`config.mk`:
```
export PLATFORM = ihp-sg13g2
export DESIGN_NAME = mem_port_arbiter
export DESIGN_NICKNAME = d
export VERILOG_FILES = /design/src/rtl/mem_port_arbiter.sv
export SDC_FILE = /design/constraint.sdc
export NUM_CORES = 1
export LEC_CHECK = 0
export ABC_AREA = 1
export BUFFER_PORTS_ARGS = -buffer_cell sg13g2_buf_2
export CELL_PAD_IN_SITES_DETAIL_PLACEMENT = 0
export CELL_PAD_IN_SITES_GLOBAL_PLACEMENT = 1
export CORE_MARGIN = 20
export CORE_UTILIZATION = 37
export CTS_CLUSTER_SIZE = 6
export DETAILED_ROUTE_END_ITERATION = 10
export PLACE_DENSITY = 0.85
export SYNTH_ARGS = -nofsm -noshare
export SYNTH_HDL_FRONTEND = slang
export SYNTH_SLANG_ARGS = --single-unit
```
`constraint.sdc`:
```
create_clock -name clk_i -period 1.3 [get_ports clk_i]
set_clock_uncertainty 0.05 [all_clocks]
set_input_delay 0 -clock clk_i [delete_from_list [all_inputs] [get_ports clk_i]]
set_output_delay 0 -clock clk_i [all_outputs]
set_load 0.01 [all_outputs]
```
`src/rtl/mem_port_arbiter.sv`:
```
// Round-robin arbiter sharing one external memory port between ic and dc.
// Registered issue, line-tag response matching and timeout read reissue.
module mem_port_arbiter #(
    parameter int TIMEOUT_CYCLES = 64,
    parameter int TO_W           = 7
) (
    input  logic         clk_i,
    input  logic         rsn_i,
    input  logic         ic_req_i,
    input  logic [19:0]  ic_addr_i,
    output logic         ic_gnt_o,
    output logic         ic_ready_o,
    output logic [127:0] ic_data_o,
    input  logic         dc_req_i,
    input  logic         dc_we_i,
    input  logic         dc_byte_i,
    input  logic [19:0]  dc_addr_i,
    input  logic [31:0]  dc_wdata_i,
    output logic         dc_gnt_o,
    output logic         dc_ready_o,
    output logic [127:0] dc_data_o,
    output logic         mem_read_o,
    output logic [19:0]  mem_read_addr_o,
    input  logic         mem_data_ready_i,
    input  logic [127:0] mem_data_i,
    input  logic [19:0]  mem_addr_i,
    output logic         mem_write_enable_o,
    output logic         mem_write_byte_o,
    output logic [19:0]  mem_write_addr_o,
    output logic [31:0]  mem_write_data_o
);

    typedef enum logic [1:0] {
        IDLE    = 2'd0,
        RD_WAIT = 2'd1,
        WR      = 2'd2
    } state_t;

    localparam logic [TO_W-1:0] TO_LAST = TO_W'(TIMEOUT_CYCLES - 1);

    state_t         state_q, state_d;
    logic           last_q, last_d;
    logic           own_q, own_d;
    logic [19:0]    addr_q, addr_d;
    logic [TO_W-1:0] cnt_q, cnt_d;
    logic           ic_gnt_q, ic_gnt_d;
    logic           dc_gnt_q, dc_gnt_d;
    logic           ic_rdy_q, ic_rdy_d;
    logic           dc_rdy_q, dc_rdy_d;
    logic [127:0]   ic_data_q, ic_data_d;
    logic [127:0]   dc_data_q, dc_data_d;
    logic           rd_q, rd_d;
    logic [19:0]    rd_addr_q, rd_addr_d;
    logic           we_q, we_d;
    logic           wb_q, wb_d;
    logic [19:0]    wa_q, wa_d;
    logic [31:0]    wd_q, wd_d;

    logic pick_dc;
    logic match;

    // last_q: 1 = dc was granted last, so ic wins the next conflict
    assign pick_dc = dc_req_i && (!ic_req_i || !last_q);
    assign match   = mem_data_ready_i && (mem_addr_i[19:4] == addr_q[19:4]);

    always_comb begin
        state_d   = state_q;
        last_d    = last_q;
        own_d     = own_q;
        addr_d    = addr_q;
        cnt_d     = cnt_q;
        ic_gnt_d  = 1'b0;
        dc_gnt_d  = 1'b0;
        ic_rdy_d  = 1'b0;
        dc_rdy_d  = 1'b0;
        ic_data_d = ic_data_q;
        dc_data_d = dc_data_q;
        rd_d      = 1'b0;
        rd_addr_d = rd_addr_q;
        we_d      = 1'b0;
        wb_d      = wb_q;
        wa_d      = wa_q;
        wd_d      = wd_q;
        unique case (state_q)
            IDLE: begin
                if (pick_dc) begin
                    dc_gnt_d = 1'b1;
                    last_d   = 1'b1;
                    if (dc_we_i) begin
                        we_d    = 1'b1;
                        wb_d    = dc_byte_i;
                        wa_d    = dc_addr_i;
                        wd_d    = dc_wdata_i;
                        state_d = WR;
                    end else begin
                        rd_d      = 1'b1;
                        rd_addr_d = dc_addr_i;
                        addr_d    = dc_addr_i;
                        own_d     = 1'b1;
                        cnt_d     = '0;
                        state_d   = RD_WAIT;
                    end
                end else if (ic_req_i) begin
                    ic_gnt_d  = 1'b1;
                    last_d    = 1'b0;
                    rd_d      = 1'b1;
                    rd_addr_d = ic_addr_i;
                    addr_d    = ic_addr_i;
                    own_d     = 1'b0;
                    cnt_d     = '0;
                    state_d   = RD_WAIT;
                end
            end
            RD_WAIT: begin
                if (match) begin
                    state_d = IDLE;
                    if (own_q) begin
                        dc_rdy_d  = 1'b1;
                        dc_data_d = mem_data_i;
                    end else begin
                        ic_rdy_d  = 1'b1;
                        ic_data_d = mem_data_i;
                    end
                end else if (cnt_q == TO_LAST) begin
                    rd_d  = 1'b1;
                    cnt_d = '0;
                end else begin
                    cnt_d = cnt_q + 1'b1;
                end
            end
            WR: state_d = IDLE;
            default: state_d = IDLE;
        endcase
    end

    always_ff @(posedge clk_i or negedge rsn_i) begin
        if (!rsn_i) begin
            state_q   <= IDLE;
            last_q    <= 1'b0;
            own_q     <= 1'b0;
            addr_q    <= '0;
            cnt_q     <= '0;
            ic_gnt_q  <= 1'b0;
            dc_gnt_q  <= 1'b0;
            ic_rdy_q  <= 1'b0;
            dc_rdy_q  <= 1'b0;
            ic_data_q <= '0;
            dc_data_q <= '0;
            rd_q      <= 1'b0;
            rd_addr_q <= '0;
            we_q      <= 1'b0;
            wb_q      <= 1'b0;
            wa_q      <= '0;
            wd_q      <= '0;
        end else begin
            state_q   <= state_d;
            last_q    <= last_d;
            own_q     <= own_d;
            addr_q    <= addr_d;
            cnt_q     <= cnt_d;
            ic_gnt_q  <= ic_gnt_d;
            dc_gnt_q  <= dc_gnt_d;
            ic_rdy_q  <= ic_rdy_d;
            dc_rdy_q  <= dc_rdy_d;
            ic_data_q <= ic_data_d;
            dc_data_q <= dc_data_d;
            rd_q      <= rd_d;
            rd_addr_q <= rd_addr_d;
            we_q      <= we_d;
            wb_q      <= wb_d;
            wa_q      <= wa_d;
            wd_q      <= wd_d;
        end
    end

    assign ic_gnt_o           = ic_gnt_q;
    assign ic_ready_o         = ic_rdy_q;
    assign ic_data_o          = ic_data_q;
    assign dc_gnt_o           = dc_gnt_q;
    assign dc_ready_o         = dc_rdy_q;
    assign dc_data_o          = dc_data_q;
    assign mem_read_o         = rd_q;
    assign mem_read_addr_o    = rd_addr_q;
    assign mem_write_enable_o = we_q;
    assign mem_write_byte_o   = wb_q;
    assign mem_write_addr_o   = wa_q;
    assign mem_write_data_o   = wd_q;

endmodule

```
==> impl_metrics.prom, run 1 <==
# TYPE chip_impl_metric gauge
chip_impl_info{name="status",value="complete, but fails checks"} 1
chip_impl_info{name="failed_checks",value="fanout limit, setup timing"} 1
chip_impl_metric{name="post_drt_via_cell_ratio",unit=""} 5.879
chip_impl_metric{name="io_pins",unit=""} 562
chip_impl_info{name="synth_top_cell_by_area",value="sg13g2_dfrbpq_1"} 1
chip_impl_info{name="cts-root-buf",value="sg13g2_buf_8"} 1
chip_impl_metric{name="yosys_warnings",unit=""} 1
chip_impl_metric{name="setup_ws",unit="ps"} -219.0
chip_impl_metric{name="final_standard_cell_utilization_of_the_core",unit="%"} 61.21
chip_impl_metric{name="number_of_global_route_vias_before_repair",unit=""} 16150
chip_impl_metric{name="placement.setup.worst_slack",unit="ps"} -677.8
chip_impl_metric{name="dp_hpwl",unit="µm"} 65710
chip_impl_metric{name="route.final.wire_length",unit="µm"} 94620
chip_impl_metric{name="finalInstanceArea",unit="µm²"} 46130
chip_impl_metric{name="tritoncts.num_buffers",unit=""} 75
chip_impl_info{name="synth-main-ff-cell",value="sg13g2_dfrbpq_1"} 1
chip_impl_metric{name="antenna_found_initial",unit=""} 0
chip_impl_metric{name="floorplan.initialDensity",unit="%"} 37.77
chip_impl_info{name="critical_path.slowest_cell",value="sg13g2_dfrbpq_2"} 1
chip_impl_metric{name="gp_routability_congestion",unit=""} 0.6413
chip_impl_metric{name="routedLengthmetal2",unit="µm"} 49470
chip_impl_metric{name="routed-via-count",unit=""} 16060
chip_impl_metric{name="post_dp_cell_area",unit="µm²"} 35080
chip_impl_metric{name="ctsHoldBuffers",unit=""} 221
chip_impl_metric{name="fanout_violations",unit=""} 1
chip_impl_metric{name="ys_ff_latch",unit=""} 346
chip_impl_metric{name="final-setup-viol-count",unit=""} 265
chip_impl_metric{name="path_clk_slew",unit="ps"} 20
chip_impl_metric{name="maxClockFrequency",unit="GHz"} 0.6583
chip_impl_metric{name="max_cap_violations",unit=""} 0
chip_impl_metric{name="synth_cell_types",unit=""} 26
chip_impl_metric{name="clock_network_latency_to_the_later_pin_of_the_worst_skew_pair",unit="ps"} 400
chip_impl_metric{name="final_antenna_net_count",unit=""} 0
chip_impl_metric{name="std_cell_rows",unit=""} 72
chip_impl_metric{name="wl_metal4",unit="µm"} 4598
chip_impl_info{name="criticalPathCategory",value="register to register"} 1
chip_impl_metric{name="synth_sequential_area_ratio",unit="%"} 59.53
chip_impl_metric{name="final-hold-violation-count",unit=""} 0
chip_impl_metric{name="total_routing_usage_gr",unit="%"} 11.40
chip_impl_metric{name="flow.area_growth_from_synthesis",unit="%"} 62.03
chip_impl_metric{name="finish.net_count",unit=""} 2954
chip_impl_info{name="path_common_cell",value="sg13g2_buf_16"} 1
chip_impl_metric{name="tightestPinTransition",unit="ps"} 262.9
chip_impl_metric{name="detailedRoute.firstIterationViolations",unit=""} 1098
chip_impl_metric{name="wire_length_on_metal3",unit="µm"} 40540
chip_impl_metric{name="globalRoute.totalOverflow",unit=""} 0
chip_impl_metric{name="number_of_h_tree_levels",unit=""} 4
chip_impl_metric{name="syn_inst",unit=""} 1592
chip_impl_metric{name="pin_count_of_the_biggest_net_entering_global_routing",unit=""} 17
chip_impl_metric{name="total_leakage_power",unit="nW"} 2382
chip_impl_metric{name="route.detailed.wl_per_inst",unit="µm"} 34.63
chip_impl_metric{name="drt_pass_1_iters",unit=""} 5
chip_impl_metric{name="layout_worst_path_cycle_share",unit="%"} 116.8
chip_impl_metric{name="dp_cells",unit=""} 2383
chip_impl_metric{name="cts.sinks",unit=""} 346
chip_impl_metric{name="floorplan.die.width",unit="µm"} 317.4
chip_impl_info{name="cts_tree",value="done"} 1
chip_impl_metric{name="dieHeight",unit="µm"} 317.4
chip_impl_metric{name="nFillCells",unit=""} 3403
chip_impl_metric{name="diodes",unit=""} 0
chip_impl_metric{name="max_stage_delay",unit="ps"} 210
chip_impl_metric{name="drc_errors",unit=""} 0
chip_impl_info{name="netlist_top_cells_area",value="sg13g2_dfrbpq_1, sg13g2_nand2_1, sg13g2_nand3_1"} 1
chip_impl_info{name="rsz_0062_raised_after_global_routing",value="true"} 1
chip_impl_info{name="hold_path.class",value="input port to register"} 1
chip_impl_metric{name="place.port_buffers",unit=""} 557
chip_impl_metric{name="max-vdd-ir-drop",unit="V"} 0.02400
chip_impl_metric{name="fp.coreArea",unit="µm²"} 75380
chip_impl_metric{name="timing.max_slew.rel_slack",unit="%"} 89.52
chip_impl_metric{name="setup-tns-final",unit="ps"} -34940
chip_impl_metric{name="synth_area_per_cell",unit="µm²"} 17.89
chip_impl_metric{name="fin_total_pwr",unit="mW"} 35.38
chip_impl_metric{name="cellPowerDensity",unit="nW/µm²"} 767.0
chip_impl_metric{name="synthDominantCellAreaShare",unit="%"} 59.53
chip_impl_metric{name="hold_slack",unit="ps"} 1.257
chip_impl_metric{name="synth_fp_nets",unit=""} 1819
chip_impl_metric{name="cp.arrival",unit="ps"} 1750
chip_impl_metric{name="worstPathRequired",unit="ps"} 1530
chip_impl_metric{name="post_synthesis_cell_area",unit="µm²"} 28470
chip_impl_metric{name="drive_gt1_share",unit="%"} 37.37
chip_impl_info{name="element_type_at_the_critical_path_start",value="register"} 1
chip_impl_metric{name="layout_min_cycle_time",unit="ps"} 1519
chip_impl_info{name="endpoint_kind",value="register"} 1
chip_impl_metric{name="path_max_fanout",unit=""} 7
chip_impl_metric{name="maxSlewViolCount",unit=""} 0
chip_impl_metric{name="finish.cell_count_without_fillers",unit=""} 2732
chip_impl_metric{name="die-area",unit="µm²"} 100700
chip_impl_metric{name="grt_pass1_wl",unit="µm"} 131700
chip_impl_metric{name="cts.path.max_buffers",unit=""} 3
chip_impl_info{name="path_cells",value="inv_2, nand2_2, nand2_2, nor2_2, nand2_2, nor2_2, nand3_1, nor2_2, buf_8, buf_16, buf_16, buf_16, buf_16, nand3_1, nand2_1"} 1
chip_impl_metric{name="tapcell.inserted",unit=""} 0
## state kept, by name, indices dropped and copies added, names as in the netlist
register / cells
mem_write_byte_o: 1
mem_read_o: 1
mem_write_data_o: 32
dc_data_o: 128
cnt_q: 7
last_q: 1
own_q: 1
dc_ready_o: 1
dc_gnt_o: 1
ic_data_o: 128
state_q: 2
mem_read_addr_o: 20
mem_write_enable_o: 1
ic_ready_o: 1
ic_gnt_o: 1
mem_write_addr_o: 20
## what timing repair did
item                                    in CTS  in global routing
setup buffers                               26                 32
endpoints found under the hold margin      341                  1
resized for setup                          111                289
pin swaps                                   16                 78
endpoints found under the setup margin     265                294
## metal layers
layer | share of wire (%) | track usage [%]
Metal2 | 52 | 28.30
Metal3 | 43 | 17.89
Metal4 | 4.9 | 0.5272
Metal5 | 0.011 | 0
## area by class of cell
type,count,area [µm²],share of cell area (%)
Timing Repair Buffer,1166,15560,33.72
Clock inverter,1,7.258,0.01573
Multi-Input combinational cell,1078,9613,20.84
Sequential cell,346,16960,36.77
Inverter,60,341.1,0.7394
Clock buffer,81,3652,7.917
## cell families after synthesis
group           count (synthesis)  share of synthesized area [%]
compound gates                 76                          2.447
xor+xnor                       13                         0.6627
buf+inv                       168                          8.730
flops                         346                          59.53
mux                            34                          2.167
simple gates                  955                          26.46
## cells in the mapped netlist (9+ instances only)
| master | number |
|---|---|
| sg13g2_a21oi_1 | 25 |
| sg13g2_buf_2 | 26 |
| sg13g2_nand2_1 | 593 |
| sg13g2_nor2_1 | 51 |
| sg13g2_buf_1 | 20 |
| sg13g2_xnor2_1 | 10 |
| sg13g2_o21ai_1 | 49 |
| sg13g2_mux2_1 | 34 |
| sg13g2_nand4_1 | 9 |
| sg13g2_buf_8 | 18 |
| sg13g2_nand3_1 | 276 |
| sg13g2_buf_16 | 23 |
| sg13g2_buf_4 | 21 |
| sg13g2_inv_1 | 57 |
| sg13g2_dfrbpq_1 | 346 |
## final timing paths
path / end / slack (ps) / start / depth (start not counted)
setup / recovery: ic_data_o[90] / -220 / mem_read_addr_o[9] / 15
hold reg to reg: ic_data_o[109] / 230 / ic_data_o[109] / 2
setup reg to reg: ic_data_o[90] / -220 / mem_read_addr_o[9] / 15
min in group asynchronous: ic_data_o[15] / 370 / rsn_i / 3
hold / removal: ic_ready_o / 1 / mem_addr_i[5] / 7
max in group asynchronous: mem_write_addr_o[8] / 240 / rsn_i / 6
## report_power, final
group	switching [mW]	total [mW]	internal, mW
Combinational	3.21	5.83	2.62
Sequential	0.579	16.7	16.2
Clock	3.83	12.8	8.98
Total	7.62	35.4	27.8
## placed cells by master, fill, tap and decap left out, drive strengths merged
master       synthesis  layout
nor2b                6       6
nor3                 8       8
nand2              599     599
mux2                34      34
o21ai               49      49
and2                 1       1
a21oi               26      26
dlygate4sd3          0     221
nand4                9       9
nand3              276     276
dfrbpq             346     346
buf                108    1026
inv                 60      61
xor2                 3       3
xnor2               10      10
nor2                54      54
a22oi                1       1
nand2b               2       2
## worst max-delay path, delay by kind of cell, from the launching register on
family / cells / cell delay [ps]
buffers and inverters: 6 / 450
DFF: 1 / 210
and+or+nand+nor: 9 / 690
No activity file was read; power rests on OpenSTA's default activity.
==> run 2, diff against run 1 <==
--- a/config.mk
+++ b/config.mk
@@ -11,8 +11,8 @@
 export CELL_PAD_IN_SITES_GLOBAL_PLACEMENT = 1
 export CORE_MARGIN = 20
-export CORE_UTILIZATION = 37
+export CORE_UTILIZATION = 30
 export CTS_CLUSTER_SIZE = 6
 export DETAILED_ROUTE_END_ITERATION = 10
-export PLACE_DENSITY = 0.85
+export PLACE_DENSITY = 0.72
 export SYNTH_ARGS = -nofsm -noshare
 export SYNTH_HDL_FRONTEND = slang
==> constraint.sdc (replaced) <==
create_clock -name clk_i -period 1.3 [get_ports clk_i]
set_clock_uncertainty 0.05 [all_clocks]
set_input_delay 0.065 -clock clk_i [delete_from_list [all_inputs] [get_ports clk_i]]
set_output_delay 0.065 -clock clk_i [all_outputs]
set_load 0.01 [all_outputs]
==> impl_metrics.prom, run 2 (synthesis gave the netlist of run 1 again) <==
# TYPE chip_impl_metric gauge
chip_impl_metric{name="floorplan.die.width",unit="µm"} 348.1
chip_impl_metric{name="post_drt_via_cell_ratio",unit=""} 5.615
chip_impl_metric{name="max_cap_violations",unit=""} 0
chip_impl_info{name="layout_common_cells",value="sg13g2_buf_2, sg13g2_nand2_1, sg13g2_dfrbpq_1"} 1
chip_impl_metric{name="seq_area",unit="µm²"} 16970
chip_impl_metric{name="fanout_violations",unit=""} 1
chip_impl_metric{name="maxClockFrequency",unit="GHz"} 0.6618
chip_impl_metric{name="number_of_h_tree_levels",unit=""} 4
chip_impl_metric{name="total_leakage_power",unit="nW"} 3489
chip_impl_metric{name="clock_network_latency_to_the_later_pin_of_the_worst_skew_pair",unit="ps"} 320
chip_impl_metric{name="setup-tns-final",unit="ps"} -36170
chip_impl_metric{name="antenna_found_initial",unit=""} 0
chip_impl_metric{name="r2r.worst_path.cells",unit=""} 11
chip_impl_metric{name="nFillCells",unit=""} 5091
chip_impl_metric{name="flow.area_growth_from_synthesis",unit="%"} 57.75
chip_impl_metric{name="layout_min_cycle_time",unit="ps"} 1511
chip_impl_metric{name="dieHeight",unit="µm"} 348.1
chip_impl_metric{name="cts.path.max_buffers",unit=""} 3
chip_impl_metric{name="path_max_fanout",unit=""} 7
chip_impl_metric{name="total_routing_usage_gr",unit="%"} 9.206
chip_impl_metric{name="cts.sinks",unit=""} 346
chip_impl_metric{name="io_pins",unit=""} 562
chip_impl_metric{name="combined_area_of_the_multi_input_logic_cells",unit="µm²"} 9420
chip_impl_metric{name="gp_routability_congestion",unit=""} 0.6366
chip_impl_info{name="status",value="complete, but fails checks"} 1
chip_impl_metric{name="dp_hpwl",unit="µm"} 68210
chip_impl_metric{name="number_of_global_route_vias_before_repair",unit=""} 15970
chip_impl_metric{name="drc_errors",unit=""} 0
chip_impl_metric{name="die-area",unit="µm²"} 121200
chip_impl_metric{name="fin_total_pwr",unit="mW"} 35.18
chip_impl_metric{name="detailedRoute.firstIterationViolations",unit=""} 666
chip_impl_metric{name="placement.setup.worst_slack",unit="ps"} -366.6
chip_impl_info{name="endpoint_kind",value="register"} 1
chip_impl_metric{name="std_cell_rows",unit=""} 80
chip_impl_info{name="layout.cells.most_common",value="sg13g2_buf_2"} 1
chip_impl_metric{name="layout_worst_path_cycle_share",unit="%"} 116.2
chip_impl_metric{name="final-hold-violation-count",unit=""} 0
chip_impl_metric{name="fp.coreArea",unit="µm²"} 93040
chip_impl_metric{name="diodes",unit=""} 0
chip_impl_metric{name="cp.arrival",unit="ps"} 1660
chip_impl_metric{name="place.port_buffers",unit=""} 557
chip_impl_info{name="criticalPathCategory",value="register to register"} 1
chip_impl_info{name="critical_path.slowest_cell",value="sg13g2_dfrbpq_1"} 1
chip_impl_metric{name="holdPathStages",unit=""} 7
chip_impl_metric{name="route.detailed.wl_per_inst",unit="µm"} 32.96
chip_impl_metric{name="worstPathRequired",unit="ps"} 1450
chip_impl_metric{name="grt_pass1_wl",unit="µm"} 126600
chip_impl_metric{name="maxSlewViolCount",unit=""} 0
chip_impl_metric{name="routed-via-count",unit=""} 15070
chip_impl_metric{name="final-setup-viol-count",unit=""} 264
chip_impl_metric{name="cellPowerDensity",unit="nW/µm²"} 783.2
chip_impl_metric{name="max_stage_delay",unit="ps"} 210
chip_impl_metric{name="pin_count_of_the_biggest_net_entering_global_routing",unit=""} 17
chip_impl_metric{name="route.final.wire_length",unit="µm"} 88420
chip_impl_metric{name="globalRoute.totalOverflow",unit=""} 0
chip_impl_metric{name="max-vdd-ir-drop",unit="V"} 0.02297
chip_impl_metric{name="tritoncts.num_buffers",unit=""} 75
chip_impl_metric{name="hold_slack",unit="ps"} 82.60
chip_impl_info{name="failed_checks",value="fanout limit, setup timing"} 1
chip_impl_metric{name="floorplan.initialDensity",unit="%"} 30.60
chip_impl_info{name="cts-root-buf",value="sg13g2_buf_16"} 1
chip_impl_metric{name="path_clk_slew",unit="ps"} 20
chip_impl_info{name="path_cells",value="xnor2_1, nand3_1, nor2_2, nand3_1, nor2_2, buf_2, buf_16, buf_16, buf_16, nand3_1, nand2_1"} 1
chip_impl_metric{name="final_antenna_net_count",unit=""} 0
chip_impl_metric{name="tightestPinTransition",unit="ps"} 276.9
chip_impl_metric{name="setup_ws",unit="ps"} -210.9
chip_impl_metric{name="timing.max_slew.rel_slack",unit="%"} 88.96
chip_impl_metric{name="drt_pass_1_iters",unit=""} 5
chip_impl_info{name="hold_path.class",value="input port to register"} 1
chip_impl_metric{name="finish.net_count",unit=""} 2905
chip_impl_metric{name="tapcell.inserted",unit=""} 0
chip_impl_metric{name="drive_gt1_share",unit="%"} 35.30
chip_impl_info{name="cts_tree",value="done"} 1
chip_impl_metric{name="final_standard_cell_utilization_of_the_core",unit="%"} 48.28
chip_impl_info{name="rsz_0062_raised_after_global_routing",value="true"} 1
chip_impl_info{name="element_type_at_the_critical_path_start",value="register"} 1
run 2: changes by cell type in the layout (fill, tap and decap cells not counted), sizes merged:
cell	change
dlygate4sd3	-16
buf	-33
run 2: where the power goes:
| part | internal (mW) | switching (mW) |
|---|---|---|
| Clock | 9.03 | 3.79 |
| Combinational | 2.61 | 3.04 |
| Sequential | 16.2 | 0.531 |
run 2: final timing paths:
kind,end,start,slack [ps]
max,dc_data_o[108],mem_read_addr_o[19],-210
min,dc_ready_o,mem_addr_i[19],80
max reg2reg,dc_data_o[108],mem_read_addr_o[19],-210
min reg2reg,ic_data_o[70],ic_data_o[70],230
max in group asynchronous,mem_write_data_o[1],rsn_i,690
min in group asynchronous,ic_data_o[91],rsn_i,100
run 2: critical path: cells and delay by family, from the launching register on:
| family | cells | cell delay (ps) |
|---|---|---|
| xor gates and xnor gates | 1 | 140 |
| and+or+nand+nor | 6 | 600 |
| DFF | 1 | 210 |
| buffers and inverters | 4 | 380 |
run 2: what timing repair did:
action                     CTS  global route
pin swaps                   27            50
hold endpoints to repair   334             0
gates cloned                 0             0
setup buffers               19            14
resized for setup          168           135
hold buffers               205             0
setup endpoints to repair  264           274
run 2: area by class of cell:
cell class                 instances  area share [%]
clock buffer                      81           8.180
clock inverter                     1         0.01616
inverter                          60          0.7635
multi-input combinational       1078           20.97
sequential                       346           37.77
timing repair buffer            1117           32.30
run 2: through the flow:
stage          area (µm²)  std cells
2_1_floorplan       28470       1592
3_3_place_gp        34990       2370
3_5_place_dp        35000       2371
4_1_cts             43840       2674
5_1_grt             44920       2683
6_report            44920       2683
run 2: metal layers:
layer	global-route usage, %	wire [µm]
Metal3	15.85	41920
Metal4	0.2537	2094
Metal5	0	76
Metal2	21.23	44330
